`src/rtl/pc_seq_pkg.sv`:
```
// pc_seq_pkg: shared types and helpers for the program-counter sequencer.
//   pc_seq_state_t : sequencer FSM states
//   step_log2()    : log2 of a power-of-two step, used to build the
//                    alignment mask applied to redirect targets
package pc_seq_pkg;

  typedef enum logic [1:0] {
    ST_IDLE    = 2'd0,
    ST_RUN     = 2'd1,
    ST_DONE    = 2'd2,
    ST_TIMEOUT = 2'd3
  } pc_seq_state_t;

  // Number of low PC bits that are always zero for a given step size.
  function automatic int step_log2(input int unsigned step);
    int r;
    r = 0;
    for (int i = 0; i < 32; i++) begin
      if ((32'd1 << i) < step) r = i + 1;
    end
    return r;
  endfunction

endpackage

```
`src/rtl/cycle_watchdog.sv`:
```
// cycle_watchdog: saturating cycle counter with a fixed expiry limit.
//   clk, rst_n : clock, asynchronous active-low reset
//   clr        : synchronous clear to zero (wins over en)
//   en         : count this cycle
//   count      : current count, saturates at all-ones
//   expired    : count has reached MAX_CYCLES-1
module cycle_watchdog #(
  parameter int          CNT_W      = 16,
  parameter int unsigned MAX_CYCLES = 1024
) (
  input  logic             clk,
  input  logic             rst_n,
  input  logic             clr,
  input  logic             en,
  output logic [CNT_W-1:0] count,
  output logic             expired
);

  localparam logic [CNT_W-1:0] LIMIT = CNT_W'(MAX_CYCLES - 1);

  logic [CNT_W-1:0] cnt_q, cnt_d;

  always_comb begin
    cnt_d = cnt_q;
    if (clr) begin
      cnt_d = '0;
    end else if (en && (cnt_q != '1)) begin
      cnt_d = cnt_q + CNT_W'(1);
    end
  end

  always_ff @(posedge clk or negedge rst_n) begin
    if (!rst_n) cnt_q <= '0;
    else        cnt_q <= cnt_d;
  end

  assign count   = cnt_q;
  assign expired = (cnt_q == LIMIT);

endmodule

```
`src/rtl/pc_sequencer.sv`:
```
// pc_sequencer: drives the PC of the datapath from START_PC to END_PC in
// steps of STEP, with stall, single-step, redirect, abort and a watchdog.
//   start          : begin a run (honoured in IDLE/DONE/TIMEOUT)
//   abort          : return to IDLE from any state
//   mode           : 0 free-run (advance unless stall), 1 single-step
//   step_req       : advance one PC in single-step mode
//   stall          : hold the PC in free-run mode
//   redirect_valid : load aligned redirect_pc as the next PC
//   pc / pc_valid  : current PC and whether it is a live address
//   done / timeout : run completed / watchdog fired (levels)
//   cycle_count    : RUN cycles in the current run, saturating
module pc_sequencer
  import pc_seq_pkg::*;
#(
  parameter int          ADDR_W     = 32,
  parameter int unsigned STEP       = 4,
  parameter int unsigned START_PC   = 0,
  parameter int unsigned END_PC     = 356,
  parameter int          CNT_W      = 16,
  parameter int unsigned MAX_CYCLES = 1024
) (
  input  logic              clk,
  input  logic              rst_n,
  input  logic              start,
  input  logic              abort,
  input  logic              mode,
  input  logic              step_req,
  input  logic              stall,
  input  logic              redirect_valid,
  input  logic [ADDR_W-1:0] redirect_pc,
  output logic [ADDR_W-1:0] pc,
  output logic              pc_valid,
  output logic              done,
  output logic              timeout,
  output logic [CNT_W-1:0]  cycle_count
);

  localparam int                ALIGN_BITS = step_log2(STEP);
  localparam logic [ADDR_W-1:0] START_V    = ADDR_W'(START_PC);
  localparam logic [ADDR_W-1:0] END_V      = ADDR_W'(END_PC);
  localparam logic [ADDR_W-1:0] STEP_V     = ADDR_W'(STEP);
  localparam logic [ADDR_W-1:0] ALIGN_MASK = ~((ADDR_W'(1) << ALIGN_BITS) - ADDR_W'(1));

  pc_seq_state_t     state_q, state_d;
  logic [ADDR_W-1:0] pc_q, pc_d;
  logic              pc_valid_q, pc_valid_d;
  logic              done_q, done_d;
  logic              timeout_q, timeout_d;

  logic advance;
  logic at_end;
  logic run_accept;
  logic wd_expired;

  assign advance    = mode ? step_req : !stall;
  assign at_end     = (pc_q == END_V);
  // A new run is accepted from any non-RUN state; abort takes precedence.
  assign run_accept = (state_q != ST_RUN) && start && !abort;

  cycle_watchdog #(
    .CNT_W      (CNT_W),
    .MAX_CYCLES (MAX_CYCLES)
  ) u_watchdog (
    .clk     (clk),
    .rst_n   (rst_n),
    .clr     (run_accept),
    .en      (state_q == ST_RUN),
    .count   (cycle_count),
    .expired (wd_expired)
  );

  // State register together with the registered outputs.
  always_ff @(posedge clk or negedge rst_n) begin
    if (!rst_n) begin
      state_q    <= ST_IDLE;
      pc_q       <= START_V;
      pc_valid_q <= 1'b0;
      done_q     <= 1'b0;
      timeout_q  <= 1'b0;
    end else begin
      state_q    <= state_d;
      pc_q       <= pc_d;
      pc_valid_q <= pc_valid_d;
      done_q     <= done_d;
      timeout_q  <= timeout_d;
    end
  end

  // Next-state logic.
  always_comb begin
    state_d = state_q;
    case (state_q)
      ST_RUN: begin
        if (abort)                  state_d = ST_IDLE;
        else if (redirect_valid)    state_d = ST_RUN;
        else if (at_end && advance) state_d = ST_DONE;
        else if (wd_expired)        state_d = ST_TIMEOUT;
      end
      default: begin
        if (abort)      state_d = ST_IDLE;
        else if (start) state_d = ST_RUN;
      end
    endcase
  end

  // Output logic: same priority order as the next-state logic.
  always_comb begin
    pc_d       = pc_q;
    pc_valid_d = pc_valid_q;
    done_d     = done_q;
    timeout_d  = timeout_q;
    case (state_q)
      ST_RUN: begin
        if (abort) begin
          pc_d       = START_V;
          pc_valid_d = 1'b0;
        end else if (redirect_valid) begin
          pc_d = redirect_pc & ALIGN_MASK;
        end else if (at_end && advance) begin
          pc_valid_d = 1'b0;
          done_d     = 1'b1;
        end else if (wd_expired) begin
          pc_valid_d = 1'b0;
          timeout_d  = 1'b1;
        end else if (advance) begin
          pc_d = pc_q + STEP_V;  // wraps silently modulo 2^ADDR_W
        end
      end
      default: begin
        if (abort || start) begin
          pc_d       = START_V;
          pc_valid_d = !abort;
          done_d     = 1'b0;
          timeout_d  = 1'b0;
        end
      end
    endcase
  end

  assign pc       = pc_q;
  assign pc_valid = pc_valid_q;
  assign done     = done_q;
  assign timeout  = timeout_q;

endmodule

```
`config.mk`:
```
export PLATFORM = ihp-sg13g2
export DESIGN_NAME = pc_sequencer
export DESIGN_NICKNAME = d
export VERILOG_FILES = /design/src/rtl/pc_seq_pkg.sv /design/src/rtl/cycle_watchdog.sv /design/src/rtl/pc_sequencer.sv
export SDC_FILE = /design/constraint.sdc
export NUM_CORES = 1
export LEC_CHECK = 0
export BUFFER_PORTS_ARGS = -buffer_cell sg13g2_buf_2
export CORE_ASPECT_RATIO = 1.1
export CORE_MARGIN = 18
export CORE_UTILIZATION = 30
export DETAILED_ROUTE_END_ITERATION = 12
export PLACE_DENSITY = 0.55
export RECOVER_POWER = 100
export SETUP_SLACK_MARGIN = 0.5
export SKIP_CTS_REPAIR_TIMING = 1
export SLEW_MARGIN = 15
export SYNTH_ARGS = -nofsm -noshare
export SYNTH_HDL_FRONTEND = slang
export SYNTH_SLANG_ARGS = --single-unit
```
`constraint.sdc`:
```
create_clock -name clk -period 1.75 [get_ports clk]
set_clock_uncertainty 0.2 [all_clocks]
set_input_delay 0.2625 -clock clk [delete_from_list [all_inputs] [get_ports clk]]
set_output_delay 0.2625 -clock clk [all_outputs]
set_load 0.005 [all_outputs]
```
==> metrics list, run 1 <==
- The flow ran to the end, and the final reports show no timing, DRC or antenna violations.
* Total length of routed wires: 16,960 um
* Number of register bits inferred by synthesis: 51
* Total inserted antenna cells: 0
- Clock tree synthesis selected as its root buffer the cell sg13g2_buf_8.
- The worst hold path belongs to the class in -> reg.
- The count of nets left with antenna violations once routing finished came out at 0.
- Critical path class: reg -> reg
- In this run the register-to-register setup slack is 0.10 ns.
* Site row count: 39
- The worst setup path is launched from a flop.
- The area growth from synthesis to layout is 28.52%.
* Number of detailed-route iterations in the first pass: 4
- The first routing iteration left 257 violations.
- Critical register-to-register path endpoint: pc[2]
- Die X: 171.5 um
- Worst hold stages: 3
* HPWL Detailed: 13,010 um
- The cell count after synthesis came out at 424.
- The internal portion of the total power is 0.002303 W.
- Sequential cells account for 60.5% of the total power.
* TritonCTS Buffers: 9
- The max-fanout violation count is 0.
* RSZ-0062 raised after global routing: yes
- Number of ports placed on the die boundary: 91
* Combinational share of power: 14.8%
- Metal3 layer wire length in the routed design: 7392 um
- Maximum VDD drop: 9.946 mV
* Clock network latency to the later pin of the worst-skew pair: 0.18 ns
- Share of post-route cells with drive strength above 1: 16.80%
- The floorplan step defined a die boundary enclosing 31,730 um2.
- Largest net degree at the start of global routing: 9
* Switching part of the total: 21.83%
- After synthesis the cells add up to 6056 um2.
- For hold timing, the worst endpoint is pc[12].
- Sequential cells were found to cover 41.26% of the synthesized design area.
* Port Buffers: 86
- For the worst flop-to-flop path, the logic depth is 8.
* Synth Flop Type: sg13g2_dfrbpq_1
- The H-tree generated during clock tree synthesis spans 3 levels.
- Height of the die: 185.0 um
* Starting density of the core: 30.46%
* Vias: 3,806
* Clock network fraction of design power: 24.7%
* Worst flop-to-flop path startpoint: pc[25]
* Leakage power: 774.4 nW
- The startpoint identified for the worst hold timing path is redirect_pc[12].
- Pins over their slew limit: 0
- Total negative setup slack: 0 ns
* DRC: 0
- CP required: 1.60 ns
* Tap cell count: 0
- In this run, distinct cell masters in the synthesized netlist total 33.
- The first global-routing pass estimated 24,980 um of wire.
- Areal power density over the cells: 378.7 nW/um2
- Excluding fillers, the count of instances in the completed layout stands at 613.
- Fraction of the cycle the final worst path needs: 94.07%
* Sinks on Clock Net: 51
- Setup slack on the critical path of the routed design comes to 0.1038 ns.
- For this run, the number of Yosys warnings is 1.
- Detailed routing placed a total of 690 um of wire on Metal4.
- Dividing the detail-routed via count by the number of cells gives 6.209.
- At the placement stage, the worst setup path has a slack of 0.06517 ns.
- The via count of the first global-routing pass is 3,698.
* Headroom to the max-slew limit: 85.86%
* Final weighted congestion of routability-driven global placement: 0.5213
- CTS tree: done
* CTS clock-pin slew for the worst setup and hold paths: 0.04 ns
- Including well taps, the total number of placed cells is 551.
- Number of antenna violations at the first check in global routing: 0
- Clock Path Buffers: 2
- The library cell used most frequently in the layout, excluding fill and tap cells, is sg13g2_buf_1.
- Commonest non-fill, non-tap cells in the layout: sg13g2_buf_1, sg13g2_buf_2, sg13g2_dfrbpq_1
- Slew at the pin with the worst max-slew slack: 0.3546 ns
- Along the worst path, the maximum fanout reaches 5.
- Endpoint arrival time on the critical path: 1.50 ns
* Area inside the core boundary: 19,880 um2
- For this run the aggregate overflow at the end of global routing stands at 0.
* WL Metal2: 8868 um
* Setup-failing EPs final: 0
- Highest clock rate: 607.5 MHz
- Max-capacitance violation count: 0
- Each instance of the synthesized netlist takes up on average 14.28 um2.
- The count of endpoints failing hold in the final timing report came to 0.
* GR Util All Layers: 6.928%
* Kind of end point of the critical path: flop
- Time the final worst path needs with I/O delays and setup: 1.646 ns
- The net count of the finished layout is 648.
- Sw power: 0.0006433 W
- Average wire length per cell after detail routing: 27.66 um
[cells by family after synthesis]
group / after synthesis / synth area share (%)
AND/OR/NAND/NOR: 214 / 32.45
buffers and inverters: 48 / 7.011
flip-flops: 51 / 41.26
multiplexers: 4 / 1.198
AO/OA/AOI/OAI: 99 / 16.29
XOR/XNOR: 7 / 1.678
other: 1 / 0.1198
[stage by stage]
stage          instance area (um2)  hold slack, ns  utilization (%)  power [W]
6_report                      7784         0.07287            39.15   0.002947
5_1_grt                       7784         0.05914            39.15   0.003074
3_5_place_dp                  7141         0.07943            35.92   0.002219
2_1_floorplan                 6173         0.06889                -   0.002023
4_1_cts                       7395         0.05713            37.19   0.002952
3_3_place_gp                  7141         0.07783            35.92   0.002208
[layout make-up]
class / count / area (um2)
fillers: 1364 / 12100
multi-input cells: 324 / 3186
flip-flops and latches: 51 / 2509
repair buffers: 202 / 1722
clock buffers: 11 / 226.8
inverters: 18 / 97.98
clock inverters: 5 / 27.22
tie cells: 2 / 14.52
[synthesized netlist by cell type, drive strengths merged, types with 8 or more instances]
cell / count / share of area (%)
dfrbpq: 51 / 41
nor2: 49 / 5.9
nand2: 44 / 5.3
o21ai: 42 / 6.3
buf: 30 / 5.4
a21oi: 24 / 3.6
a22oi: 21 / 3.8
nand3: 20 / 3.0
and2: 18 / 2.7
inv: 18 / 1.6
nor3: 16 / 2.6
nor4: 15 / 3.1
nand4: 13 / 2.3
a21o: 8 / 1.7
[layer usage]
layer   part of all wire, %  vias up  global-route usage (%)
Metal5                0.024        -                       0
Metal4                  4.1        2                       0
Metal1                    -     1924                       -
Metal3                   44      130                   11.03
Metal2                   52     1750                   17.33
[worst max path at each step]
| stage | start | slack [ns] | depth (start not counted) | end |
|---|---|---|---|---|
| final | pc[25] | 0.10 | 8 | pc[2] |
| after global routing | state_q[0] | 0.002 | 8 | u_watchdog.count[9] |
| after CTS | pc[6] | 0.07 | 7 | pc[6] |
| after detailed placement | abort | 0.07 | 7 | pc[7] |
| after global placement | abort | 0.10 | 7 | pc[7] |
| after floorplan | pc[14] | 0.30 | 8 | pc[30] |
[state kept, by name (all words and copies together), names as in the netlist]
name,flops
pc,30
done,1
pc_valid,1
state_q,2
timeout,1
u_watchdog.count,16
[power by group through the flow]
| stage | Clock [W] | Combinational, W | Sequential [W] |
|---|---|---|---|
| floorplan | 0 | 0.000236 | 0.00179 |
| global placement | 0 | 0.000412 | 0.00180 |
| detailed placement | 0 | 0.000419 | 0.00180 |
| CTS | 0.000747 | 0.000422 | 0.00178 |
| global route | 0.000794 | 0.000485 | 0.00180 |
| finish | 0.000728 | 0.000435 | 0.00178 |
[critical path: stages (launching register included)]
cell and delay [ns]:
sg13g2_dfrbpq_1 0.20, sg13g2_or4_1 0.21, sg13g2_or4_1 0.29, sg13g2_nor4_2 0.16, sg13g2_or4_1 0.18, sg13g2_buf_1 0.10, sg13g2_buf_1 0.07, sg13g2_a221oi_1 0.04
sg13g2_a21oi_2 0.07
Note: power is estimated with default switching activity, not from simulation.
==> run 2, diff against run 1 <==
--- a/config.mk
+++ b/config.mk
@@ -10,9 +10,9 @@
 export CORE_MARGIN = 18
 export CORE_UTILIZATION = 30
 export DETAILED_ROUTE_END_ITERATION = 12
-export PLACE_DENSITY = 0.55
+export PLACE_DENSITY = 0.57
 export RECOVER_POWER = 100
-export SETUP_SLACK_MARGIN = 0.5
+export SETUP_SLACK_MARGIN = 0.15
 export SKIP_CTS_REPAIR_TIMING = 1
 export SLEW_MARGIN = 15
 export SYNTH_ARGS = -nofsm -noshare
==> constraint.sdc (replaced) <==
create_clock -name clk -period 1.38 [get_ports clk]
set_clock_uncertainty 0.2 [all_clocks]
set_input_delay 0.207 -clock clk [delete_from_list [all_inputs] [get_ports clk]]
set_output_delay 0.207 -clock clk [all_outputs]
set_load 0.005 [all_outputs]
==> run 2 against run 1 <==
Effect of this change:
- the run now ends with setup timing unresolved
- first-iteration DRC count rose by 1.9%
- sequential share of layout area shrank 2.9 points
- die area unchanged
- combinational power grew 56%
- non-clock buffer count is 75 higher
- critical path type unchanged
- largest cell class unchanged
==> metrics list, run 2 (same netlist as run 1, synthesis figures left out) <==
- The sum of Metal4 wire segment lengths after detailed routing was 706 um (was 690 um).
* Area used by multi-input combinational logic: 3319 um2 (was 3186 um2)
- Total inserted antenna cells: 0 (unchanged)
- The total via count after detailed routing was 3,983 (was 3,806).
- The highest clock rate is 620.4 MHz (was 607.5 MHz).
* WHS: 0.01343 ns (was 0.07287 ns)
- RSZ-0062 raised after global routing: yes (unchanged)
- Starting density of the core: 30.46% (unchanged)
* Share of post-route cells with drive strength above 1: 20.93% (was 16.80%)
- CP required: 1.23 ns (was 1.60 ns)
- Full die area: 31,730 um2 (unchanged)
- The iteration count of the initial detailed-routing pass came to 4 (unchanged).
* GR Util All Layers: 7.274% (was 6.928%)
- Worst min-delay path class: in -> reg (unchanged)
- Sinks on Clock Net: 51 (unchanged)
* Kind of end point of the critical path: flop (unchanged)
- Max FFs per register: 30 (unchanged)
- Setup crit start kind: flop (unchanged)
- The total global routing overflow is 0 (unchanged).
- The Metal3 wire length was 7748 um (was 7392 um).
- The average vias per placed instance was 5.789 (was 6.209).
- Maximum VDD drop: 6.793 mV (was 9.946 mV)
- The H-tree level count is 3 (unchanged).
- Total power of the final layout: 0.003816 W (was 0.002947 W)
* Total length of routed wires: 17,230 um (was 16,960 um)
* CTS root buf: sg13g2_buf_8 (unchanged)
- DRC: 0 (unchanged)
- Slew at the pin with the worst max-slew slack: 0.3355 ns (was 0.3546 ns)
* Average wire length per cell after detail routing: 25.04 um (was 27.66 um)
* Final design instance area without fill: 8593 um2 (was 7784 um2)
- The max-fanout violation count came to 0 (unchanged).
- Leakage power: 734.9 nW (was 774.4 nW)
* Post-Place Cells: 652 (was 551)
- Die X: 171.5 um (unchanged)
- The core area came to 19,880 um2 (unchanged).
- The initial antenna violation count came to 0 (unchanged).
- CTS clock-pin slew for the worst setup and hold paths: 0.03 ns (was 0.04 ns)
- The shortest clock period the worst path allows after layout came to 1.612 ns (was 1.646 ns).
- Areal power density over the cells: 444.1 nW/um2 (was 378.7 nW/um2)
- The wire length of the first global-routing pass was 26,510 um (was 24,980 um).
- CP max FO: 8 (was 5)
- The area added between synthesis and finish was 41.88% (was 28.52%).
- Port Buffers: 86 (unchanged)
* Largest net degree at the start of global routing: 9 (unchanged)
- The checks that failed: setup timing.
* TritonCTS Buffers: 9 (unchanged)
- Status: finished, violations left (was completed).
* Placement Cell Area: 8036 um2 (was 7141 um2)
* 1st-iter DRT viols: 262 (was 257)
- The maximum buffer depth of the clock tree was 2 (unchanged).
* Storage element area: 2520 um2 (was 2509 um2)
- The TritonCTS clock tree is done (unchanged).
- The count of filler cells inserted in the layout came to 1,316 (was 1,364).
- Tap cell count: 0 (unchanged)
- Height of the die: 185.0 um (unchanged)
- Commonest non-fill, non-tap cell in the layout: sg13g2_buf_1 (unchanged)
- The antenna violation net count after detailed routing was 0 (unchanged).
- Worst stage delay on the critical path: 0.29 ns (about the same)
- HPWL Detailed: 14,100 um (was 13,010 um)
- The least setup slack across all paths after layout was -0.2318 ns (was 0.1038 ns).
- The number of endpoints failing setup at the final stage is 47 (was 0).
* Final weighted congestion of routability-driven global placement: 0.5178 (was 0.5213)
- The count of endpoints failing hold in the final timing report is 0 (unchanged).
* Number of nets in the layout: 723 (was 648)
* Fraction of the cycle the final worst path needs: 116.8% (was 94.07%)
- The most used cell along the critical path is sg13g2_or4_1 (unchanged).
* Pins over their slew limit: 0 (unchanged)
- Headroom to the max-slew limit: 86.62% (was 85.86%)
* Clock network latency to the later pin of the worst-skew pair: 0.18 ns (about the same)
- Number of buffers and inverters on the critical path: 1 (was 2)
* Crit path cell chain: or4_1 > or4_1 > nor4_2 > or4_1 > buf_8 > o21ai_1 (was or4_1 > or4_1 > nor4_2 > or4_1 > buf_1 > buf_1 > a221oi_1 > a21oi_2)
- Post-layout util: 43.22% (was 39.15%)
- Slowest cell on crit path: sg13g2_or4_1 (unchanged)
* Critical path class: reg -> reg (unchanged)
- The sum of routed wire segments on Metal2 came to 8770 um (was 8868 um).
* Non-filler cells in the finished layout: 688 (was 613)
* Dominant delay contributor by cell family on the critical path: simple AND/OR/NAND/NOR gates (unchanged)
- Site row count: 39 (unchanged)
- Commonest non-fill, non-tap cells in the layout: sg13g2_buf_1, sg13g2_buf_2, sg13g2_o21ai_1 (was sg13g2_buf_1, sg13g2_buf_2, sg13g2_dfrbpq_1).
* Number of ports placed on the die boundary: 91 (unchanged)
- Endpoint arrival time on the critical path: 1.46 ns (was 1.50 ns)
- The via count of the first global-routing pass is 4,086 (was 3,698).
- The number of maximum-capacitance violations is 0 (unchanged).
run 2: final cells by class:
class | instances | area share, %
clock buffer | 11 | 2.639
inverter | 18 | 1.140
tie | 2 | 0.1689
sequential | 51 | 29.33
timing repair buffer | 277 | 27.79
multi-input combinational | 324 | 38.62
clock inverter | 5 | 0.3167
run 2: through the flow:
| step | setup slack (ns) | TNS, ns |
|---|---|---|
| 2_1_floorplan | -0.07132 | -1.379 |
| 3_3_place_gp | -0.1873 | -5.614 |
| 3_5_place_dp | -0.2032 | -6.665 |
| 4_1_cts | -0.2164 | -7.229 |
| 6_report | -0.2318 | -6.429 |
| 5_1_grt | -0.2994 | -9.980 |
run 2: worst register-to-register path, stage by stage (launching register included):
cell	delay, ns
sg13g2_dfrbpq_1	0.18
sg13g2_or4_1	0.20
sg13g2_or4_1	0.29
sg13g2_nor4_2	0.14
sg13g2_or4_1	0.25
sg13g2_buf_8	0.14
sg13g2_o21ai_1	0.08
run 2: final timing paths:
path,startpoint,endpoint,slack [ns],cells after the start
worst max-delay path,pc[4],pc[25],-0.23,6
worst min-delay path,redirect_pc[11],pc[11],0.01,3
worst max register to register,pc[4],pc[25],-0.23,6
worst min register to register,timeout,timeout,0.10,2
max in group asynchronous,rst_n,pc[23],0.24,3
min in group asynchronous,rst_n,u_watchdog.count[0],0.18,1
run 2: metal layers:
layer   up-vias  share of wire [%]  GRT usage [%]
Metal1     2074                  -              -
Metal2     1796                 51          17.67
Metal3      113                 45          11.58
Metal4        0                4.1         0.5277
Metal5        -                  0              0
run 2: power by group:
| part | internal, W | switching (W) |
|---|---|---|
| combinational | 0.000317 | 0.000362 |
| clock | 0.000508 | 0.000392 |
| sequential | 0.00217 | 0.0000625 |
| total | 0.00300 | 0.000817 |
==> run 3, diff against run 2 <==
--- a/config.mk
+++ b/config.mk
@@ -11,7 +11,6 @@
 export CORE_UTILIZATION = 30
 export DETAILED_ROUTE_END_ITERATION = 12
 export PLACE_DENSITY = 0.57
-export RECOVER_POWER = 100
 export SETUP_SLACK_MARGIN = 0.15
 export SKIP_CTS_REPAIR_TIMING = 1
 export SLEW_MARGIN = 15
==> run 3 against run 2 <==
Effect of this change:
- the run still ends with setup timing unresolved
- highest routed layer unchanged
- clock power about the same
- critical endpoint unchanged
- first-iteration DRC count up 15%
- sequential power about the same
- routed wire length about the same
- sequential share of layout area down 0.34 points
==> metrics list, run 3 (same netlist as run 1, synthesis figures left out) <==
* Origin of the worst setup path: pc[4] (unchanged)
- The iteration count of the initial detailed-routing pass is 4 (unchanged).
* Number of max-fanout violations in the final report: 0 (unchanged)
* Die X: 171.5 um (unchanged)
* Violated checks: setup timing (unchanged)
* Worst Setup Slack, final: -0.2303 ns (was -0.2318 ns)
* Worst path depth: 6 (unchanged)
- CTS clock-pin slew for the worst setup and hold paths: 0.03 ns (about the same)
- The overall power of the completed layout came to 0.003840 W (was 0.003816 W).
- GR Util All Layers: 7.274% (unchanged)
* Kind of end point of the critical path: flop (unchanged)
- The reg2reg setup slack is -0.23 ns (about the same).
- Leakage power: 733.5 nW (was 734.9 nW)
- The total global routing overflow is 0 (unchanged).
- Total length of routed wires: 17,230 um (about the same)
- Setup-failing EPs final: 47 (unchanged)
- The buffer cell driving the clock tree root is sg13g2_buf_8 (unchanged).
* Number of cells traversed by the worst register-to-register path: 6 (unchanged)
* Number of global-route vias before repair: 4,086 (unchanged)
- Full die area: 31,730 um2 (unchanged)
- The number of placed instances, taps included came to 652 (unchanged).
* Critical register-to-register path endpoint: pc[25] (unchanged)
- The number of buffer and inverter stages on the critical path came to 1 (unchanged).
- Worst flop-to-flop path startpoint: pc[4] (unchanged)
* CP max FO: 8 (unchanged)
* WL Metal2: 8678 um (was 8770 um)
* Critical path capture point: pc[25] (unchanged)
* Final hold violation count: 0 (unchanged)
- Final design instance area without fill: 8695 um2 (was 8593 um2)
- Max FFs per register: 30 (unchanged)
* Sw power: 0.0008166 W (was 0.0008169 W)
- Headroom to the max-slew limit: 86.61% (was 86.62%)
- The final routed DRC violation total came to 0 (unchanged).
- The number of tap cells inserted was 0 (unchanged).
- The routability congestion estimate was 0.5178 (unchanged).
- The Metal3 wire length is 7737 um (was 7748 um).
- Slew at the pin with the worst max-slew slack: 0.3358 ns (was 0.3355 ns)
- The worst voltage drop across the vdd grid came to 6.721 mV (was 6.793 mV).
* RSZ-0062 raised after global routing: yes (unchanged)
- The clock latency on the worst-skew pair came to 0.18 ns (about the same).
- Placement Cell Area: 8036 um2 (unchanged)
- The most used cell along the critical path is sg13g2_or4_1 (unchanged).
* HPWL Detailed: 14,100 um (unchanged)
* Number of antenna violations at the first check in global routing: 0 (unchanged)
- The count of antenna diodes in the layout came to 0 (unchanged).
- Slowest cell on crit path: sg13g2_or4_1 (unchanged)
* Number of ports placed on the die boundary: 91 (unchanged)
* Clock Path Buffers: 2 (unchanged)
- First-pass GRT wire length: 26,510 um (unchanged)
- The total via count after detailed routing came to 3,992 (was 3,983).
* Internal: 0.003023 W (was 0.002998 W)
- 1st-iter DRT viols: 301 (was 262)
* Largest net degree at the start of global routing: 9 (unchanged)
* Non-filler cells in the finished layout: 688 (unchanged)
* Areal power density over the cells: 441.6 nW/um2 (was 444.1 nW/um2)
- Dominant delay contributor by cell family on the critical path: simple AND/OR/NAND/NOR gates (unchanged)
* Setup crit start kind: flop (unchanged)
- Sinks on Clock Net: 51 (unchanged)
- Combinational share of power: 18.4% (was 17.8%)
* Highest clock rate: 621.0 MHz (was 620.4 MHz)
- Critical path class: reg -> reg (unchanged)
* Port Buffers: 86 (unchanged)
- Clock network fraction of design power: 23.4% (was 23.6%)
- TritonCTS Buffers: 9 (unchanged)
- Switching part of the total: 21.27% (was 21.41%)
* Share of post-route cells with drive strength above 1: 27.91% (was 20.93%)
- Worst stage delay on the critical path: 0.29 ns (about the same)
* Crit path cell chain: or4_1 > or4_1 > nor4_2 > or4_1 > buf_8 > o21ai_1 (unchanged)
- Pins over their slew limit: 0 (unchanged)
- Height of the die: 185.0 um (unchanged)
- The most common cell after layout, fill and taps aside is sg13g2_buf_1 (unchanged).
- The average routed wire per standard cell is 25.04 um (about the same).
- The starting density of the core came to 30.46% (unchanged).
- Status: finished, violations left (unchanged)
- Post-layout util: 43.73% (was 43.22%)
- Fraction of the cycle the final worst path needs: 116.7% (was 116.8%)
* Number of nets with antenna violations after detailed routing: 0 (unchanged)
- The power share of the sequential group came to 58.2% (was 58.6%).
- The sum of Metal4 wire segment lengths after detailed routing is 812 um (was 706 um).
- Signed area change from the synthesized netlist to the final layout: 43.56% (was 41.88%)
* Area inside the core boundary: 19,880 um2 (unchanged)
- The data required time at the worst endpoint was 1.23 ns (about the same).
* Detailed-route vias per instance: 5.802 (was 5.789)
- The total number of placement rows came to 39 (unchanged).
- CTS H-Tree Depth: 3 (unchanged)
- Commonest non-fill, non-tap cells in the layout: sg13g2_buf_1, sg13g2_buf_2, sg13g2_o21ai_1 (unchanged).
- The shortest clock period the worst path allows after layout came to 1.610 ns (was 1.612 ns).
* Worst min-delay path class: in -> reg (unchanged)
- The number of maximum-capacitance violations came to 0 (unchanged).
* Endpoint arrival time on the critical path: 1.46 ns (about the same)
- Number of nets in the layout: 723 (unchanged)
* CTS tree: done (unchanged)
==> run 3: cell types whose count changed in the layout (fill, tap and decap cells not counted) <==
cell / previous run / this run
sg13g2_buf_1: 195 / 147
sg13g2_buf_2: 61 / 108
sg13g2_buf_8: 20 / 21
==> run 3: worst min path at each step <==
stage / from / to / slack, ns / depth (start not counted)
floorplan: timeout / timeout / 0.07 / 2
global placement: timeout / timeout / 0.09 / 2
detailed placement: timeout / timeout / 0.09 / 2
CTS: redirect_pc[11] / pc[11] / 0.009 / 3
global route: redirect_pc[11] / pc[11] / 0.02 / 3
finish: redirect_pc[11] / pc[11] / 0.02 / 3
==> run 3: stage by stage <==
stage                     setup slack (ns)  setup TNS (ns)  hold slack (ns)
after floorplan                   -0.07132          -1.379          0.06889
after global placement             -0.1873          -5.614          0.09335
after detailed placement           -0.2032          -6.665          0.08898
after CTS                          -0.2164          -7.229         0.008959
after global routing               -0.2994          -9.868          0.01874
final                              -0.2303          -6.422          0.01826
==> run 3: routing by layer <==
layer	part of all wire, %	vias up	track usage (%)
Metal1	-	2076	-
Metal2	50	1796	17.67
Metal3	45	120	11.58
Metal4	4.7	0	0.5277
Metal5	0	-	0
==> run 3: final cells by class <==
| type | count | area, um2 |
|---|---|---|
| multi-input cells | 324 | 3319 |
| clock inverters | 5 | 27.22 |
| tie cells | 2 | 14.52 |
| flip-flops and latches | 51 | 2520 |
| repair buffers | 277 | 2489 |
| fillers | 1302 | 11190 |
| clock buffers | 11 | 226.8 |
| inverters | 18 | 97.98 |
==> run 3: power groups by stage <==
stage	Sequential [W]	Clock [W]	Combinational, W
finish	0.00224	0.000899	0.000705
global route	0.00225	0.000981	0.000789
CTS	0.00223	0.000920	0.000676
detailed placement	0.00225	0	0.000673
global placement	0.00225	0	0.000661
floorplan	0.00227	0	0.000299
==> run 3: tightest hold or removal path, delay by kind of cell <==
family | cells | cell delay, ns
AO/OA/AOI/OAI | 1 | 0.05
buffers and inverters | 1 | 0.06
AND/OR/NAND/NOR | 1 | 0.04
